File: src/rtl/mii_rx_deframer.sv
// Generic FIFO with the head visible combinationally (zero when empty); 1 clk write-to-head.
// Writes while full and reads while empty are ignored; the writer must check full_o first.
module mii_rx_fifo #(
    parameter int W  = 10,
    parameter int AW = 6
) (
    input  logic         clk,
    input  logic         rst_i,
    input  logic         wr_vld_i,
    input  logic [W-1:0] wr_dat_i,
    output logic         full_o,
    output logic         rd_vld_o,
    input  logic         rd_rdy_i,
    output logic [W-1:0] rd_dat_o
);
    logic [W-1:0] mem_q [0:(1<<AW)-1];
    logic [AW:0]  wr_ptr_q, rd_ptr_q;
    logic         empty, do_wr, do_rd;

    assign empty    = (wr_ptr_q == rd_ptr_q);
    assign full_o   = (wr_ptr_q[AW] != rd_ptr_q[AW]) && (wr_ptr_q[AW-1:0] == rd_ptr_q[AW-1:0]);
    assign do_wr    = wr_vld_i && !full_o;
    assign do_rd    = rd_rdy_i && !empty;
    assign rd_vld_o = !empty;
    assign rd_dat_o = empty ? '0 : mem_q[rd_ptr_q[AW-1:0]];

    always_ff @(posedge clk) begin
        if (do_wr) mem_q[wr_ptr_q[AW-1:0]] <= wr_dat_i;
    end

    always_ff @(posedge clk) begin
        if (rst_i) begin
            wr_ptr_q <= '0;
            rd_ptr_q <= '0;
        end else begin
            if (do_wr) wr_ptr_q <= wr_ptr_q + (AW+1)'(1);
            if (do_rd) rd_ptr_q <= rd_ptr_q + (AW+1)'(1);
        end
    end
endmodule

// MII RX deframer: syncs MII pins into clk, strips preamble/SFD, packs nibbles into sof/eof-tagged bytes.
// Pin-to-strobe 3 clk, bytes held one byte-time for eof tagging; no MII backpressure, overflow drops the frame.
module mii_rx_deframer #(
    parameter int FIFO_AW = 6,
    parameter int MIN_PRE = 4,
    parameter int MAX_LEN = 1522
) (
    input  logic        clk,
    input  logic        SW0,
    input  logic        mii_clk,
    input  logic        mii_en,
    input  logic [0:3]  mii_d,
    output logic [7:0]  out_data,
    output logic        out_sof,
    output logic        out_eof,
    output logic        out_valid,
    input  logic        out_ready,
    output logic [15:0] frame_count,
    output logic        err_pulse,
    output logic [1:0]  err_code
);
    localparam int PW = $clog2(MIN_PRE + 2);
    localparam int BW = $clog2(MAX_LEN + 1);

    typedef struct packed {
        logic       sof;
        logic       eof;
        logic [7:0] dat;
    } entry_t;

    typedef enum logic [1:0] {S_IDLE, S_PRE, S_DATA, S_DROP} state_t;

    logic [3:0]    nib_pin;
    logic [1:0]    clk_sync_q, en_sync_q;
    logic [3:0]    d_s1_q, d_s2_q, nib_q;
    logic          clk_prev_q, strobe_q, en_q;

    state_t        state_q;
    logic [PW-1:0] pre_cnt_q;
    logic [BW-1:0] byte_cnt_q;
    logic          phase_q, held_vld_q, held_sof_q;
    logic [3:0]    low_q;
    logic [7:0]    held_q;
    logic [15:0]   frame_cnt_q;
    logic          err_pulse_q;
    logic [1:0]    err_code_q;
    logic          wr_vld_q, fifo_full;
    entry_t        wr_dat_q, head;

    // Bit 0 of the byte arrives on mii_d[0], which is the MSB of the [0:3] port.
    assign nib_pin = {mii_d[3], mii_d[2], mii_d[1], mii_d[0]};

    always_ff @(posedge clk) begin
        if (SW0) begin
            clk_sync_q <= '0;
            en_sync_q  <= '0;
            d_s1_q     <= '0;
            d_s2_q     <= '0;
            clk_prev_q <= 1'b0;
            strobe_q   <= 1'b0;
            en_q       <= 1'b0;
            nib_q      <= '0;
        end else begin
            clk_sync_q <= {clk_sync_q[0], mii_clk};
            en_sync_q  <= {en_sync_q[0], mii_en};
            d_s1_q     <= nib_pin;
            d_s2_q     <= d_s1_q;
            clk_prev_q <= clk_sync_q[1];
            strobe_q   <= clk_sync_q[1] & ~clk_prev_q;
            en_q       <= en_sync_q[1];
            nib_q      <= d_s2_q;
        end
    end

    // Reset parks in DROP so a frame already on the wire at release is ignored.
    always_ff @(posedge clk) begin
        if (SW0) begin
            state_q     <= S_DROP;
            pre_cnt_q   <= '0;
            byte_cnt_q  <= '0;
            phase_q     <= 1'b0;
            held_vld_q  <= 1'b0;
            held_sof_q  <= 1'b0;
            low_q       <= '0;
            held_q      <= '0;
            frame_cnt_q <= '0;
            err_pulse_q <= 1'b0;
            err_code_q  <= '0;
            wr_vld_q    <= 1'b0;
            wr_dat_q    <= '0;
        end else begin
            wr_vld_q    <= 1'b0;
            err_pulse_q <= 1'b0;
            if (strobe_q) begin
                case (state_q)
                    S_IDLE: if (en_q) begin
                        if (nib_q == 4'h5) begin
                            state_q   <= S_PRE;
                            pre_cnt_q <= PW'(1);
                        end else begin
                            state_q     <= S_DROP;
                            err_pulse_q <= 1'b1;
                            err_code_q  <= 2'd1;
                        end
                    end
                    S_PRE: begin
                        if (!en_q) begin
                            state_q     <= S_IDLE;
                            err_pulse_q <= 1'b1;
                            err_code_q  <= 2'd1;
                        end else if (nib_q == 4'h5) begin
                            if (pre_cnt_q < PW'(MIN_PRE)) pre_cnt_q <= pre_cnt_q + PW'(1);
                        end else if (nib_q == 4'hD && pre_cnt_q >= PW'(MIN_PRE)) begin
                            state_q    <= S_DATA;
                            phase_q    <= 1'b0;
                            held_vld_q <= 1'b0;
                            byte_cnt_q <= '0;
                        end else begin
                            state_q     <= S_DROP;
                            err_pulse_q <= 1'b1;
                            err_code_q  <= 2'd1;
                        end
                    end
                    S_DATA: begin
                        if (!en_q) begin
                            state_q <= S_IDLE;
                            if (held_vld_q && fifo_full) begin
                                err_pulse_q <= 1'b1;
                                err_code_q  <= 2'd3;
                            end else begin
                                if (held_vld_q) begin
                                    wr_vld_q <= 1'b1;
                                    wr_dat_q <= {held_sof_q, 1'b1, held_q};
                                end
                                if (phase_q) begin
                                    err_pulse_q <= 1'b1;
                                    err_code_q  <= 2'd2;
                                end else begin
                                    frame_cnt_q <= frame_cnt_q + 16'd1;
                                end
                            end
                        end else if (!phase_q) begin
                            low_q   <= nib_q;
                            phase_q <= 1'b1;
                        end else begin
                            phase_q <= 1'b0;
                            if (byte_cnt_q == BW'(MAX_LEN) || (held_vld_q && fifo_full)) begin
                                state_q     <= S_DROP;
                                err_pulse_q <= 1'b1;
                                err_code_q  <= 2'd3;
                            end else begin
                                if (held_vld_q) begin
                                    wr_vld_q <= 1'b1;
                                    wr_dat_q <= {held_sof_q, 1'b0, held_q};
                                end
                                held_q     <= {nib_q, low_q};
                                held_sof_q <= (byte_cnt_q == '0);
                                held_vld_q <= 1'b1;
                                byte_cnt_q <= byte_cnt_q + BW'(1);
                            end
                        end
                    end
                    S_DROP: if (!en_q) state_q <= S_IDLE;
                endcase
            end
        end
    end

    mii_rx_fifo #(
        .W  ($bits(entry_t)),
        .AW (FIFO_AW)
    ) u_fifo (
        .clk      (clk),
        .rst_i    (SW0),
        .wr_vld_i (wr_vld_q),
        .wr_dat_i (wr_dat_q),
        .full_o   (fifo_full),
        .rd_vld_o (out_valid),
        .rd_rdy_i (out_ready),
        .rd_dat_o (head)
    );

    assign out_data    = head.dat;
    assign out_sof     = head.sof;
    assign out_eof     = head.eof;
    assign frame_count = frame_cnt_q;
    assign err_pulse   = err_pulse_q;
    assign err_code    = err_code_q;
endmodule

File: config.mk
export PLATFORM = ihp-sg13g2
export DESIGN_NAME = mii_rx_deframer
export DESIGN_NICKNAME = d
export VERILOG_FILES = /design/src/rtl/mii_rx_deframer.sv
export SDC_FILE = /design/constraint.sdc
export NUM_CORES = 1
export LEC_CHECK = 0
export BUFFER_PORTS_ARGS = -buffer_cell sg13g2_buf_2
export CORE_MARGIN = 22
export CORE_UTILIZATION = 40
export DETAILED_ROUTE_END_ITERATION = 10
export HOLD_SLACK_MARGIN = 0.03
export REMOVE_ABC_BUFFERS = 1
export SLEW_MARGIN = 20
export SYNTH_ARGS = -nofsm -noshare
export SYNTH_HDL_FRONTEND = slang
export SYNTH_SLANG_ARGS = --single-unit
File: constraint.sdc
create_clock -name clk -period 1.65 [get_ports clk]
set_input_delay 0.165 -clock clk [delete_from_list [all_inputs] [get_ports clk]]
set_output_delay 0.165 -clock clk [all_outputs]
set_load 0.01 [all_outputs]
# ---- After elaboration in Yosys (flattened, before gate mapping)
# Memory sizes are Yosys's and may differ from the RTL's. A register that Yosys moved wholly into a read port is not among the register bits.
# Index checks and enable logic that the tools add are counted.
dict set report op_classes {
  n_eq_ne 29
  n_mux 69
  n_addsub 5
  bitwise_logic 8
  n_reduce_logical 26
  n_lt_le_gt_ge 2
}
# cell n
set ops {}
lappend ops {{2-to-1 mux 10 bit} 7}
lappend ops {{2-to-1 mux 11 bit} 6}
lappend ops {{2-to-1 mux 2 bit} 16}
lappend ops {{!= test 2 bit, second input constant} 14}
lappend ops {{2-to-1 mux 1 bit} 26}
lappend ops {{case mux 11 bit (2 select lines)} 1}
lappend ops {{adder 16 x 1 -> 16 bit, second input constant} 1}
lappend ops {{2-to-1 mux 3 bit} 5}
lappend ops {{!= test 3 bit, second input constant} 5}
lappend ops {{adder 7 x 1 -> 7 bit, second input constant} 2}
lappend ops {{AND reduction 7 bit} 2}
lappend ops {{2-to-1 mux 6 bit} 2}
lappend ops {{AND reduction 6 bit} 2}
lappend ops {{adder 11 x 1 -> 11 bit, second input constant} 1}
lappend ops {{== test 11 bit, second input constant} 1}
lappend ops {{logical NOT 11 bit} 1}
lappend ops {{AND reduction 5 bit} 2}
lappend ops {{AND reduction 9 bit} 1}
lappend ops {{case mux 2 bit (4 select lines)} 1}
lappend ops {{AND reduction 8 bit} 1}
lappend ops {{nonzero test 2 bit} 4}
lappend ops {{== test 7 bit} 1}
lappend ops {{NOT 1 bit} 7}
lappend ops {{== test 6 bit} 1}
lappend ops {{22 further kinds} 29}
dict set report totals {
  word_cells 165
  memories 1
  out_inout_bits 30
  mem_bits_rw 640
  regBits 94
  input_bits 9
}
# name depth width rd rd_ports_with_merged_regs write_ports line_no
set mem_list {}
lappend mem_list {u_fifo.mem_q 64 10 1 1 1 16} ;# logic [W-1:0] mem_q [0:(1<<AW)-1];

# ---- Logic depth before layout (Yosys ltp)
# Gate-level depths: netlist of run 1.
dict set report depth {
  depth_word 8
  mapped_depth 10
  mapped_depth_nobuf 7
}

# ---- Hierarchy
# From an unflattened synthesis of run 1, not the netlist that was laid out.
dict set report unflattened {
  cells_unflattened 2416
  area_unflattened_um2 64189.4
}
# mod seq_area_each_um2 area_per_inst_um2 n_inst cells_per_inst
set modules_own_cells {}
lappend modules_own_cells {mii_rx_fifo 32332.6 57321.9 1 2036}
lappend modules_own_cells {mii_rx_deframer 3919.1 6867.5 1 380}

# ---- Worst setup path before layout of run 1
# Ideal clock, no wire load.
dict set report synth_path {
  kind {register to output}
  start {register (tool-made name)}
  end {output out_data[6]}
  stages_incl_launch_ff 8
  setup_slack_ns 0.076
  path_buffers 3
  required_time_ns 1.485
  arrival_time_ns 1.409
  cell_sequence {dfrbpq_1 -> buf_2 -> buf_2 -> buf_2 -> mux4_1 -> mux4_1 -> o21ai_1 -> nand3_1}
}
# item line_no
set synth_rtl {}
lappend synth_rtl {{to (decl)} 54} ;# output logic [7:0] out_data,

==> results of run 1 <==
worst min-delay path: stages:
cell and delay [ns]:
buf_2 0.09, nand4_1 0.06, xor2_1 0.08, nor2_1 0.05
path summary, 6_finish.rpt:
kind,start,endpoint,slack [ns],cells after the start
min,out_ready,u_fifo.rd_ptr_q[4]$_SDFFE_PP0P_,0.15,4
max reg2reg,u_fifo.wr_ptr_q[2]$_SDFFE_PP0P_,u_fifo.mem_q[19][8]$_DFFE_PP_,-0.09,12
max,flop,out_data[3],-0.46,12
min reg2reg,clk_prev_q$_SDFF_PP0_,strobe_q$_SDFF_PP0_,0.23,1
power breakdown:
part	switching, mW	total [mW]	internal, mW
clock network	5.31	15.3	9.94
logic	0.235	0.275	0.0391
registers	0.00695	24.3	24.3
total	5.55	39.9	34.3
flip-flops by register name (all words and copies together), names as in the netlist, 4 cells and up, named ones only:
name             cells
d_s2_q               4
d_s1_q               4
byte_cnt_q          11
wr_dat_q            10
nib_q                4
frame_count         16
u_fifo.mem_q       640
held_q               8
u_fifo.wr_ptr_q      7
low_q                4
u_fifo.rd_ptr_q      7
logic make-up after synthesis:
family / share of synthesized area [%]
mux: 29.70
other cells: 0.01137
simple gates: 5.721
compound gates: 1.810
xor+xnor: 0.7958
flops: 56.78
buf+inv: 5.175
synth_stat cells (all sizes together), types with 16 or more instances:
master,number
mux4,181
inv,31
nor2b,38
buf,276
o21ai,55
mux2,665
nor2,88
nand2,90
nand4,17
xor2,19
nor3,26
and2,26
nand3,48
nand2b,31
a21oi,40
dfrbpq,740
xnor2,16
per-layer routing:
layer | GRT usage [%] | up-vias | share of wire (%)
Metal1 | - | 11200 | -
Metal2 | 18.45 | 9692 | 51
Metal3 | 13.88 | 259 | 47
Metal4 | 0.03405 | 2 | 1.5
Metal5 | 0 | - | 0.0082
layout by cell type, fill, tap and decap left out, types with 4 or more instances in the layout:
cell | netlist | layout
a21oi_1 | 39 | 32
a21oi_2 | 1 | 8
a221oi_1 | 6 | 6
a22oi_1 | 15 | 15
and2_1 | 26 | 25
and3_1 | 8 | 6
buf_1 | 140 | 277
buf_16 | 6 | 144
buf_2 | 53 | 110
buf_4 | 50 | 53
buf_8 | 27 | 101
dfrbpq_1 | 740 | 732
dfrbpq_2 | 0 | 8
dlygate4sd3_1 | 0 | 7
inv_1 | 29 | 29
mux2_1 | 665 | 661
mux2_2 | 0 | 4
mux4_1 | 181 | 181
nand2_1 | 89 | 84
nand2_2 | 1 | 6
nand2b_1 | 22 | 22
nand2b_2 | 9 | 9
nand3_1 | 48 | 48
nand3b_1 | 4 | 4
nand4_1 | 17 | 17
nor2_1 | 79 | 71
nor2_2 | 9 | 17
nor2b_1 | 38 | 36
nor3_1 | 22 | 14
nor3_2 | 4 | 12
nor4_1 | 13 | 6
nor4_2 | 2 | 9
o21ai_1 | 55 | 55
or2_1 | 6 | 5
tiehi | 1 | 740
xnor2_1 | 16 | 16
xor2_1 | 19 | 19
layout make-up:
class / instances / area [um2]
Inverter: 31 / 172.4
Tie cell: 740 / 5371
Clock inverter: 1 / 10.89
Multi-Input combinational cell: 1407 / 24520
Fill cell: 8396 / 79360
Sequential cell: 740 / 36270
Clock buffer: 113 / 5126
Timing Repair Buffer: 579 / 7680
through the flow:
step,setup TNS [ns],power [mW]
2_1_floorplan,-38.27,24.72
3_3_place_gp,-1.969,24.76
3_5_place_dp,-1.816,24.76
4_1_cts,-4.623,39.96
5_1_grt,-10.11,40.67
6_report,-5.526,39.87
timing repair:
item / 4_1_cts / 5_1_grt
setup buffers: 13 / 43
endpoints found under the hold margin: 10 / 0
gates resized for setup: 49 / 76
hold buffers: 7 / 0
setup endpoints to repair: 51 / 143
pin swaps: 27 / 38
==> results.toml, run 1 <==
[routing]
drc = 0
wire_per_inst_um = 33.78
wl_metal2_um = 62440
vias = 21150
drt_wl_total_um = 122000
ant_nets = 0
dr_wl_metal3_um = 57700
via_per_inst = 5.857
dr.pass1.iters = 4
drtIter0Drc = 899
wl_metal4_um = 1827

[clock_network]
cts_buffers = 110
clk_pin_slew_ns = 0.03
clockBufferDepth = 3
htreeDepth = 4
clockRootBuffer = "buf_16"
cts_tree = "built"
clk_latency_ns = 0.37
cts.sinks = 740

[critical_path]
required_ns = 1.48
cp.buffers_inverters = 6
slowest_delay_ns = 0.24
worst_setup_path_end_kind = "output pin"
path_class = "reg -> out"
path_cells = "buf_8 > buf_2 > buf_8 > mux4_1 > nand2_1 > nand3_1 > buf_4 > nand4_1 > buf_4 > a21o_1 > nand3_1 > buf_2"
crit_family = "buffers and inverters"
startpoint_type = "flop"
arrival_ns = 1.95
path_max_fanout = 5
slowest_stage = "nand3_1"

[timing]
timing.hold.ws_ns = 0.1548
rsz0062_at_grt = "yes"
layout_min_cycle_time_ns = 2.114
final.period_utilization_pct = 128.1
setup_viol_count_final = 77
drv_fanout = 1
tightestPinTransition_ns = 0.4640
finClkSkew_ns = 0.04205
setup_slack_ns = -0.4637
maxSlewViolCount = 0
final-hold-violation-count = 0
slew_headroom_pct = 81.49
max_freq_mhz = 473.1

[grt]
grt_pass1_wl_um = 178900
antenna_found_initial = 0
grt_overflow = 0
grt_max_degree = 17
grt_pass1_vias = 22880
grt.total_usage_pct = 7.991

[placement]
routabilityCongestion = 0.4971
placed_cells = 3444
hpwl_um = 92170
placed_cell_area_um2 = 72560
numPortBuffers = 38
preCtsSetupSlack_ns = -0.3590

[synth]
yosysTopAreaCell = "dfrbpq_1"
ys_ff_latch = 740
ys_seq_area_share_pct = 56.78
netlist.area_leader.share_pct = 56.78
synth_area_leaders = "dfrbpq_1 (57%), mux2_1 (19%), mux4_1 (11%)"
ys_dominant_reg_cell = "dfrbpq_1"
synth_area_um2 = 63840
yosys_warnings = 1
synthCells = 2455
avgSynthCellArea_um2 = 26.00
synth_cell_type_count = 40

[layout]
fin_cells = 3611
syn2layout_area_growth_pct = 23.97
utilization_pct = 49.93
drive_above_1_share_pct = 13.63
fin_area_um2 = 79140
nNetsFinal = 3618
diodes = 0

[floorplanning]
core_um2 = 158500
ios = 39
rows = 105
die_w_um = 443.5
tap_cells = 0
initial_utilization_pct = 40.28
die_y_um = 443.5
die_area_um2 = 196700

[power]
vdd_drop_max_uv = 7838
power_leakage_nw = 5542
power.density_nw_per_um2 = 503.7

[min_path]
hp-class = "in -> reg"

[outcome]
violations = "fanout limit, setup timing"
status = "complete, but fails checks"

[run]
drv_cap = 0
Power figures use the tool's default switching activity.
==> inputs of run 2 (changes only) <==
Settings changed: SYNTH_HIERARCHICAL set to 1.
Clock period 1.65 ns to 2.2 ns, I/O delays scaled along.
==> run 2 against run 1 <==
Effect of this change:
- the run ends with fanout limit unresolved
- clock skew shrank 0.029 ns
- cell area is 4.9% lower
- global-route usage shrank 0.32 points
- total power fell by 25%
- register-to-register slack better by 0.29 ns
- utilization decreased by 2.5 points
- critical endpoint unchanged
- highest routed layer is now Metal4
==> results.toml, run 2 <==
[synth]
ys_ff_latch = 740
ys_seq_area_share_pct = 56.48
yosys.cell_count.top_type = "dfrbpq_1"
yosys_warnings = 4
synth_area_leaders = "dfrbpq_1 (56%), mux2_1 (19%), mux4_1 (10%)"
synth_area_um2 = 64190
synthCells = 2416
netlist.area_leader.share_pct = 56.48
synth_xor_xnor_area_share_pct = 0.6558
ys_dominant_reg_cell = "dfrbpq_1"
synth_common_cells = "dfrbpq_1 (740), mux2_1 (678), mux4_1 (173), buf_1 (104), buf_8 (82)"
synth-simple-area-share_pct = 6.052
synth_mux_area_share_pct = 29.43
synth_cell_type_count = 40
avgSynthCellArea_um2 = 26.57
synth_compound_area_share_pct = 1.814
synth_comb_area_leader = "multiplexers"
yosysTopAreaCell = "dfrbpq_1"

[critical_path]
required_ns = 1.98
reg2reg_from = "u_fifo/wr_ptr_q[1]$_SDFFE_PP0P_"
crit_family = "compound AO/OA/AOI/OAI gates"
arrival_ns = 1.98
worst_setup_path_end_kind = "output pin"
worstSetupEndpoint = "out_data[3]"
path_class = "reg -> out"
path_depth = 9
slowest_delay_ns = 0.31
path_cells = "buf_16 > buf_16 > buf_16 > mux4_1 > o21ai_1 > a22oi_1 > nand4_1 > o21ai_1 > buf_2"
startpoint_type = "flop"
worst-r2r-cell-count = 10
reg2reg_to = "byte_cnt_q[10]$_SDFFE_PP0P_"
ff2ff_setup_slack_ns = 0.20
crit_path_frequent_cell = "buf_16"
slowest_stage = "nand4_1"
path_max_fanout = 7
cp.buffers_inverters = 4

[routing]
vias = 20130
ant_nets = 0
drc = 0
via_per_inst = 5.913
dr.pass1.iters = 4
drtIter0Drc = 820
drt_wl_total_um = 116900
wire_per_inst_um = 34.34

[timing]
final-hold-violation-count = 0
finClkSkew_ns = 0.01336
layout_min_cycle_time_ns = 2.197
maxSlewViolCount = 0
final.period_utilization_pct = 99.88
drv_fanout = 1
rsz0062_at_grt = "yes"
max_freq_mhz = 455.1
setup_viol_count_final = 0
slew_headroom_pct = 81.98
tightestPinTransition_ns = 0.4517

[power]
power.density_nw_per_um2 = 397.5
power_leakage_nw = 5728
p_clk_share_pct = 38.3
p_seq_share_pct = 61.0
p_sw_mw = 4.188
internal-power_mw = 25.73
vdd_drop_max_uv = 9374
switching_share_pct = 13.99
pwr-share-comb_pct = 0.7
finalPower_mw = 29.92

[floorplanning]
core_um2 = 158900
rows = 105
initial_utilization_pct = 40.40
die_w_um = 444.6
die_area_um2 = 197700
die_y_um = 444.6
tap_cells = 0
ios = 39

[layout]
drive_above_1_share_pct = 11.84
multi_input_area_um2 = 24450
final.fill_count = 8579
nNetsFinal = 3411
utilization_pct = 47.38
seq_area_um2 = 36260
syn2layout_area_growth_pct = 17.28
largest_reg_flops = 640
final_common_cell = "tiehi"
fin_area_um2 = 75280
final_cell_mix = "tiehi (740), dfrbpq_1 (737), mux2_1 (678), buf_1 (178), mux4_1 (173)"
diodes = 0

[clock_network]
htreeDepth = 4
cts.sinks = 740
clockBufferDepth = 3
clk_latency_ns = 0.35
cts_buffers = 110
clockRootBuffer = "buf_16"
cts_tree = "built"
clk_pin_slew_ns = 0.02

[grt]
grt_pass1_wl_um = 173200
antenna_found_initial = 0
grt_max_degree = 17
grt.total_usage_pct = 7.671
grt_overflow = 0
grt_pass1_vias = 22300

[placement]
routabilityCongestion = 0.4863
numPortBuffers = 38
hpwl_um = 86490
placed_cell_area_um2 = 69390

[outcome]
status = "complete, but fails checks"
violations = "fanout limit"

[run]
drv_cap = 0

[min_path]
hp-class = "in -> reg"
==> run 2: cell count changes after synthesis, sizes merged, moves of 12 or more <==
cell / change
mux2: +13
nand2: +12
nand3: -12
buf: -35
==> run 2: power by group through the flow <==
stage	logic (mW)	clock network (mW)	registers, mW
floorplan	0.143	0	18.4
global placement	0.176	0	18.4
detailed placement	0.176	0	18.4
finish	0.204	11.5	18.3
global route	0.244	12.0	18.2
CTS	0.183	11.6	18.2
==> run 2: how the worst min path moves through the flow <==
stage | from | end | cells past startpoint
3_5_place_dp | clk_prev_q$_SDFF_PP0_ | strobe_q$_SDFF_PP0_ | 1
5_1_grt | out_ready | u_fifo/rd_ptr_q[2]$_SDFFE_PP0P_ | 4
2_1_floorplan | clk_prev_q$_SDFF_PP0_ | strobe_q$_SDFF_PP0_ | 1
4_1_cts | SW0 | byte_cnt_q[2]$_SDFFE_PP0P_ | 2
6_report | out_ready | flop | 4
3_3_place_gp | clk_prev_q$_SDFF_PP0_ | strobe_q$_SDFF_PP0_ | 1
==> run 2: area by class of cell <==
cell class	count	area share, %
inverters	24	0.2073
clock inverters	1	0.01446
repair buffers	377	5.199
tie cells	740	7.134
clock buffers	113	6.809
multi-input cells	1409	32.48
flip-flops and latches	740	48.16
==> run 2: metrics by stage <==
| step | setup WS, ns | instances | TNS, ns | hold WS [ns] |
|---|---|---|---|---|
| final | 0.002683 | 3404 | 0 | 0.2028 |
| after CTS | -0.02814 | 3392 | -0.05072 | 0.03319 |
| after global routing | -0.1322 | 3404 | -0.7256 | 0.1563 |
| after global placement | 0.1662 | 3268 | 0 | 0.2176 |
| after detailed placement | 0.1881 | 3268 | 0 | 0.2212 |
| after floorplan | -2.914 | 2913 | -28.49 | 0.2144 |
==> run 2: worst min-delay path: cells and delay by family <==
kind	cells	cell delay, ns
XOR/XNOR	1	0.10
buffers and inverters	1	0.09
AND/OR/NAND/NOR	2	0.09
==> run 2: cells by family (layout without fill, tap and decap cells) <==
logic type	Yosys count	in the layout
simple gates	410	410
buf+inv	265	515
other cells	2	740
xor+xnor	29	29
flops	740	740
compound gates	119	119
mux	851	851
==> run 2: metal layers <==
| layer | part of all wire, % | routed length [um] | global-route usage, % |
|---|---|---|---|
| Metal4 | 1.2 | 1441 | 0.04875 |
| Metal3 | 47 | 55200 | 13.32 |
| Metal2 | 52 | 60250 | 17.70 |
| Metal5 | 0 | 0 | 0 |
==> run 2: timing repair <==
action                                  in CTS  in global routing
endpoints found under the hold margin        6                  1
cloned                                       0                  0
setup buffers                                5                 11
resized for setup                           52                 30
hold buffers                                 6                  1
endpoints found under the setup margin      10                 10
pin swaps                                    9                 15
==> inputs of run 3 (changes only) <==
Settings changed: SKIP_CTS_REPAIR_TIMING set to 1.
Clock period 2.2 ns to 2.8 ns, I/O delays scaled along.
==> run 3 against run 2 <==
Effect of this change:
- the flow still finishes with violations (fanout limit)
- die area stayed put
- total power is 21% lower
- non-clock buffer count is 38 lower
- wire length is 0.23% higher
- count of clock-buffer cells in the layout stayed put
- cell area is 1.5% lower
- register-to-register slack better by 0.02 ns
- utilization is 0.73 points lower
- largest cell class unchanged
- highest routed layer is now Metal5
==> results.toml, run 3 (same netlist as run 2, synthesis figures left out) <==
[outcome]
status = "complete, but fails checks"
violations = "fanout limit"

[clock_network]
htreeDepth = 4
clockRootBuffer = "buf_16"
clockBufferDepth = 3
cts_tree = "built"
clk_pin_slew_ns = 0.03
cts_buffers = 110
cts.sinks = 740
clk_latency_ns = 0.35

[grt]
grt_max_degree = 17
grt.total_usage_pct = 7.665
grt_overflow = 0
antenna_found_initial = 1
grt_pass1_wl_um = 172900
grt_pass1_vias = 22140

[critical_path]
worst_setup_path_end_kind = "flop"
path_class = "reg -> reg"
arrival_ns = 2.81
reg2reg_to = "u_fifo/mem_q[3][9]$_DFFE_PP_"
worst-r2r-cell-count = 10
required_ns = 3.02
reg2reg_from = "u_fifo/wr_ptr_q[1]$_SDFFE_PP0P_"
startpoint_type = "flop"
path_max_fanout = 8
ff2ff_setup_slack_ns = 0.22

[timing]
drv_fanout = 1
tightestPinTransition_ns = 1.225
setup_slack_ns = 0.2179
final.period_utilization_pct = 92.22
maxSlewViolCount = 0
finClkSkew_ns = 0.01708
finalSetupTns_ns = 0
final-hold-violation-count = 0
slew_headroom_pct = 51.16
timing.hold.ws_ns = 0.2316
max_freq_mhz = 387.3
layout_min_cycle_time_ns = 2.582
setup_viol_count_final = 0
rsz0062_at_grt = "no"

[routing]
dr.pass1.iters = 5
via_per_inst = 5.990
drt_wl_total_um = 117200
drtIter0Drc = 858
wire_per_inst_um = 34.81
vias = 20160
drc = 0
ant_nets = 0

[floorplanning]
core_um2 = 158900
die_w_um = 444.6
ios = 39
initial_utilization_pct = 40.40
die_y_um = 444.6
die_area_um2 = 197700
rows = 105
tap_cells = 0

[layout]
fin_area_um2 = 74130
final.fill_count = 8650
drive_above_1_share_pct = 8.378
syn2layout_area_growth_pct = 15.49
final_cell_mix = "tiehi (740), dfrbpq_1 (739), mux2_1 (678), buf_1 (244), mux4_1 (173)"
seq_area_um2 = 36250
largest_reg_flops = 640
nNetsFinal = 3373
fin_cells = 3366
diodes = 0
final_common_cell = "tiehi"
multi_input_area_um2 = 24360

[placement]
placed_cells = 3246
routabilityCongestion = 0.4900
numPortBuffers = 38
placed_cell_area_um2 = 68890
hpwl_um = 86920
preCtsSetupSlack_ns = 0.1975

[min_path]
min-delay-start = "out_ready"
holdPathStages = 4
hp-class = "in -> reg"

[power]
p_sw_mw = 3.272
vdd_drop_max_uv = 5964
power_leakage_nw = 5764
switching_share_pct = 13.93
p_seq_share_pct = 61.0
p_clk_share_pct = 38.3
pwr-share-comb_pct = 0.7
power.density_nw_per_um2 = 316.9
internal-power_mw = 20.22

[run]
drv_cap = 0
==> run 3: cell types whose count changed in the layout (fill, tap and decap cells not counted), sizes merged <==
cell,delta
buf,-37
dlygate4sd3,-1
==> run 3: routing by layer <==
| metal | routed length, um | vias to the layer above | track usage (%) |
|---|---|---|---|
| Metal5 | 29 | - | 0 |
| Metal4 | 1722 | 6 | 0.07631 |
| Metal3 | 55160 | 205 | 13.23 |
| Metal2 | 60240 | 9266 | 17.76 |
| Metal1 | - | 10690 | - |
==> run 3: worst max-delay path by stage <==
| stage | startpoint | end | slack [ns] | cells after the start |
|---|---|---|---|---|
| 2_1_floorplan | flop | out_data[7] | -2.37 | 6 |
| 3_3_place_gp | u_fifo/wr_ptr_q[1]$_SDFFE_PP0P_ | u_fifo/mem_q[58][3]$_DFFE_PP_ | 0.21 | 7 |
| 3_5_place_dp | u_fifo/wr_ptr_q[1]$_SDFFE_PP0P_ | u_fifo/mem_q[58][3]$_DFFE_PP_ | 0.20 | 7 |
| 4_1_cts | flop | out_data[3] | 0.05 | 9 |
| 5_1_grt | u_fifo/wr_ptr_q[2]$_SDFFE_PP0P_ | u_fifo/mem_q[58][3]$_DFFE_PP_ | 0.04 | 7 |
| 6_report | u_fifo/wr_ptr_q[1]$_SDFFE_PP0P_ | u_fifo/mem_q[3][9]$_DFFE_PP_ | 0.22 | 10 |
==> run 3: per-stage QoR <==
| stage | utilization, % | total power [mW] |
|---|---|---|
| after floorplan | - | 14.57 |
| after global placement | 43.36 | 14.59 |
| after detailed placement | 43.36 | 14.59 |
| after CTS | 46.59 | 23.57 |
| after global routing | 46.66 | 23.99 |
| final | 46.66 | 23.49 |
==> run 3: layout make-up <==
class                   count  area share, %
flip-flops and latches    740          48.90
repair buffers            339          3.850
tie cells                 740          7.245
inverters                  24         0.2056
clock inverters             1        0.01469
multi-input cells        1409          32.87
clock buffers             113          6.914
==> run 3: critical path, cell delays in order (launching register included) <==
cell,delay (ns)
dfrbpq_1,0.25
xnor2_1,0.13
and4_1,0.11
nand3_1,0.06
buf_1,0.17
buf_1,0.19
nand3_1,0.69
buf_1,0.23
nor2_2,0.12
buf_1,0.28
mux2_1,0.22
==> run 3: power groups by stage <==
stage          clock network (mW)  registers [mW]  logic [mW]
6_report                     9.00            14.3       0.159
5_1_grt                      9.47            14.3       0.188
4_1_cts                      9.10            14.3       0.138
3_5_place_dp                    0            14.5       0.138
3_3_place_gp                    0            14.5       0.138
2_1_floorplan                   0            14.5       0.113
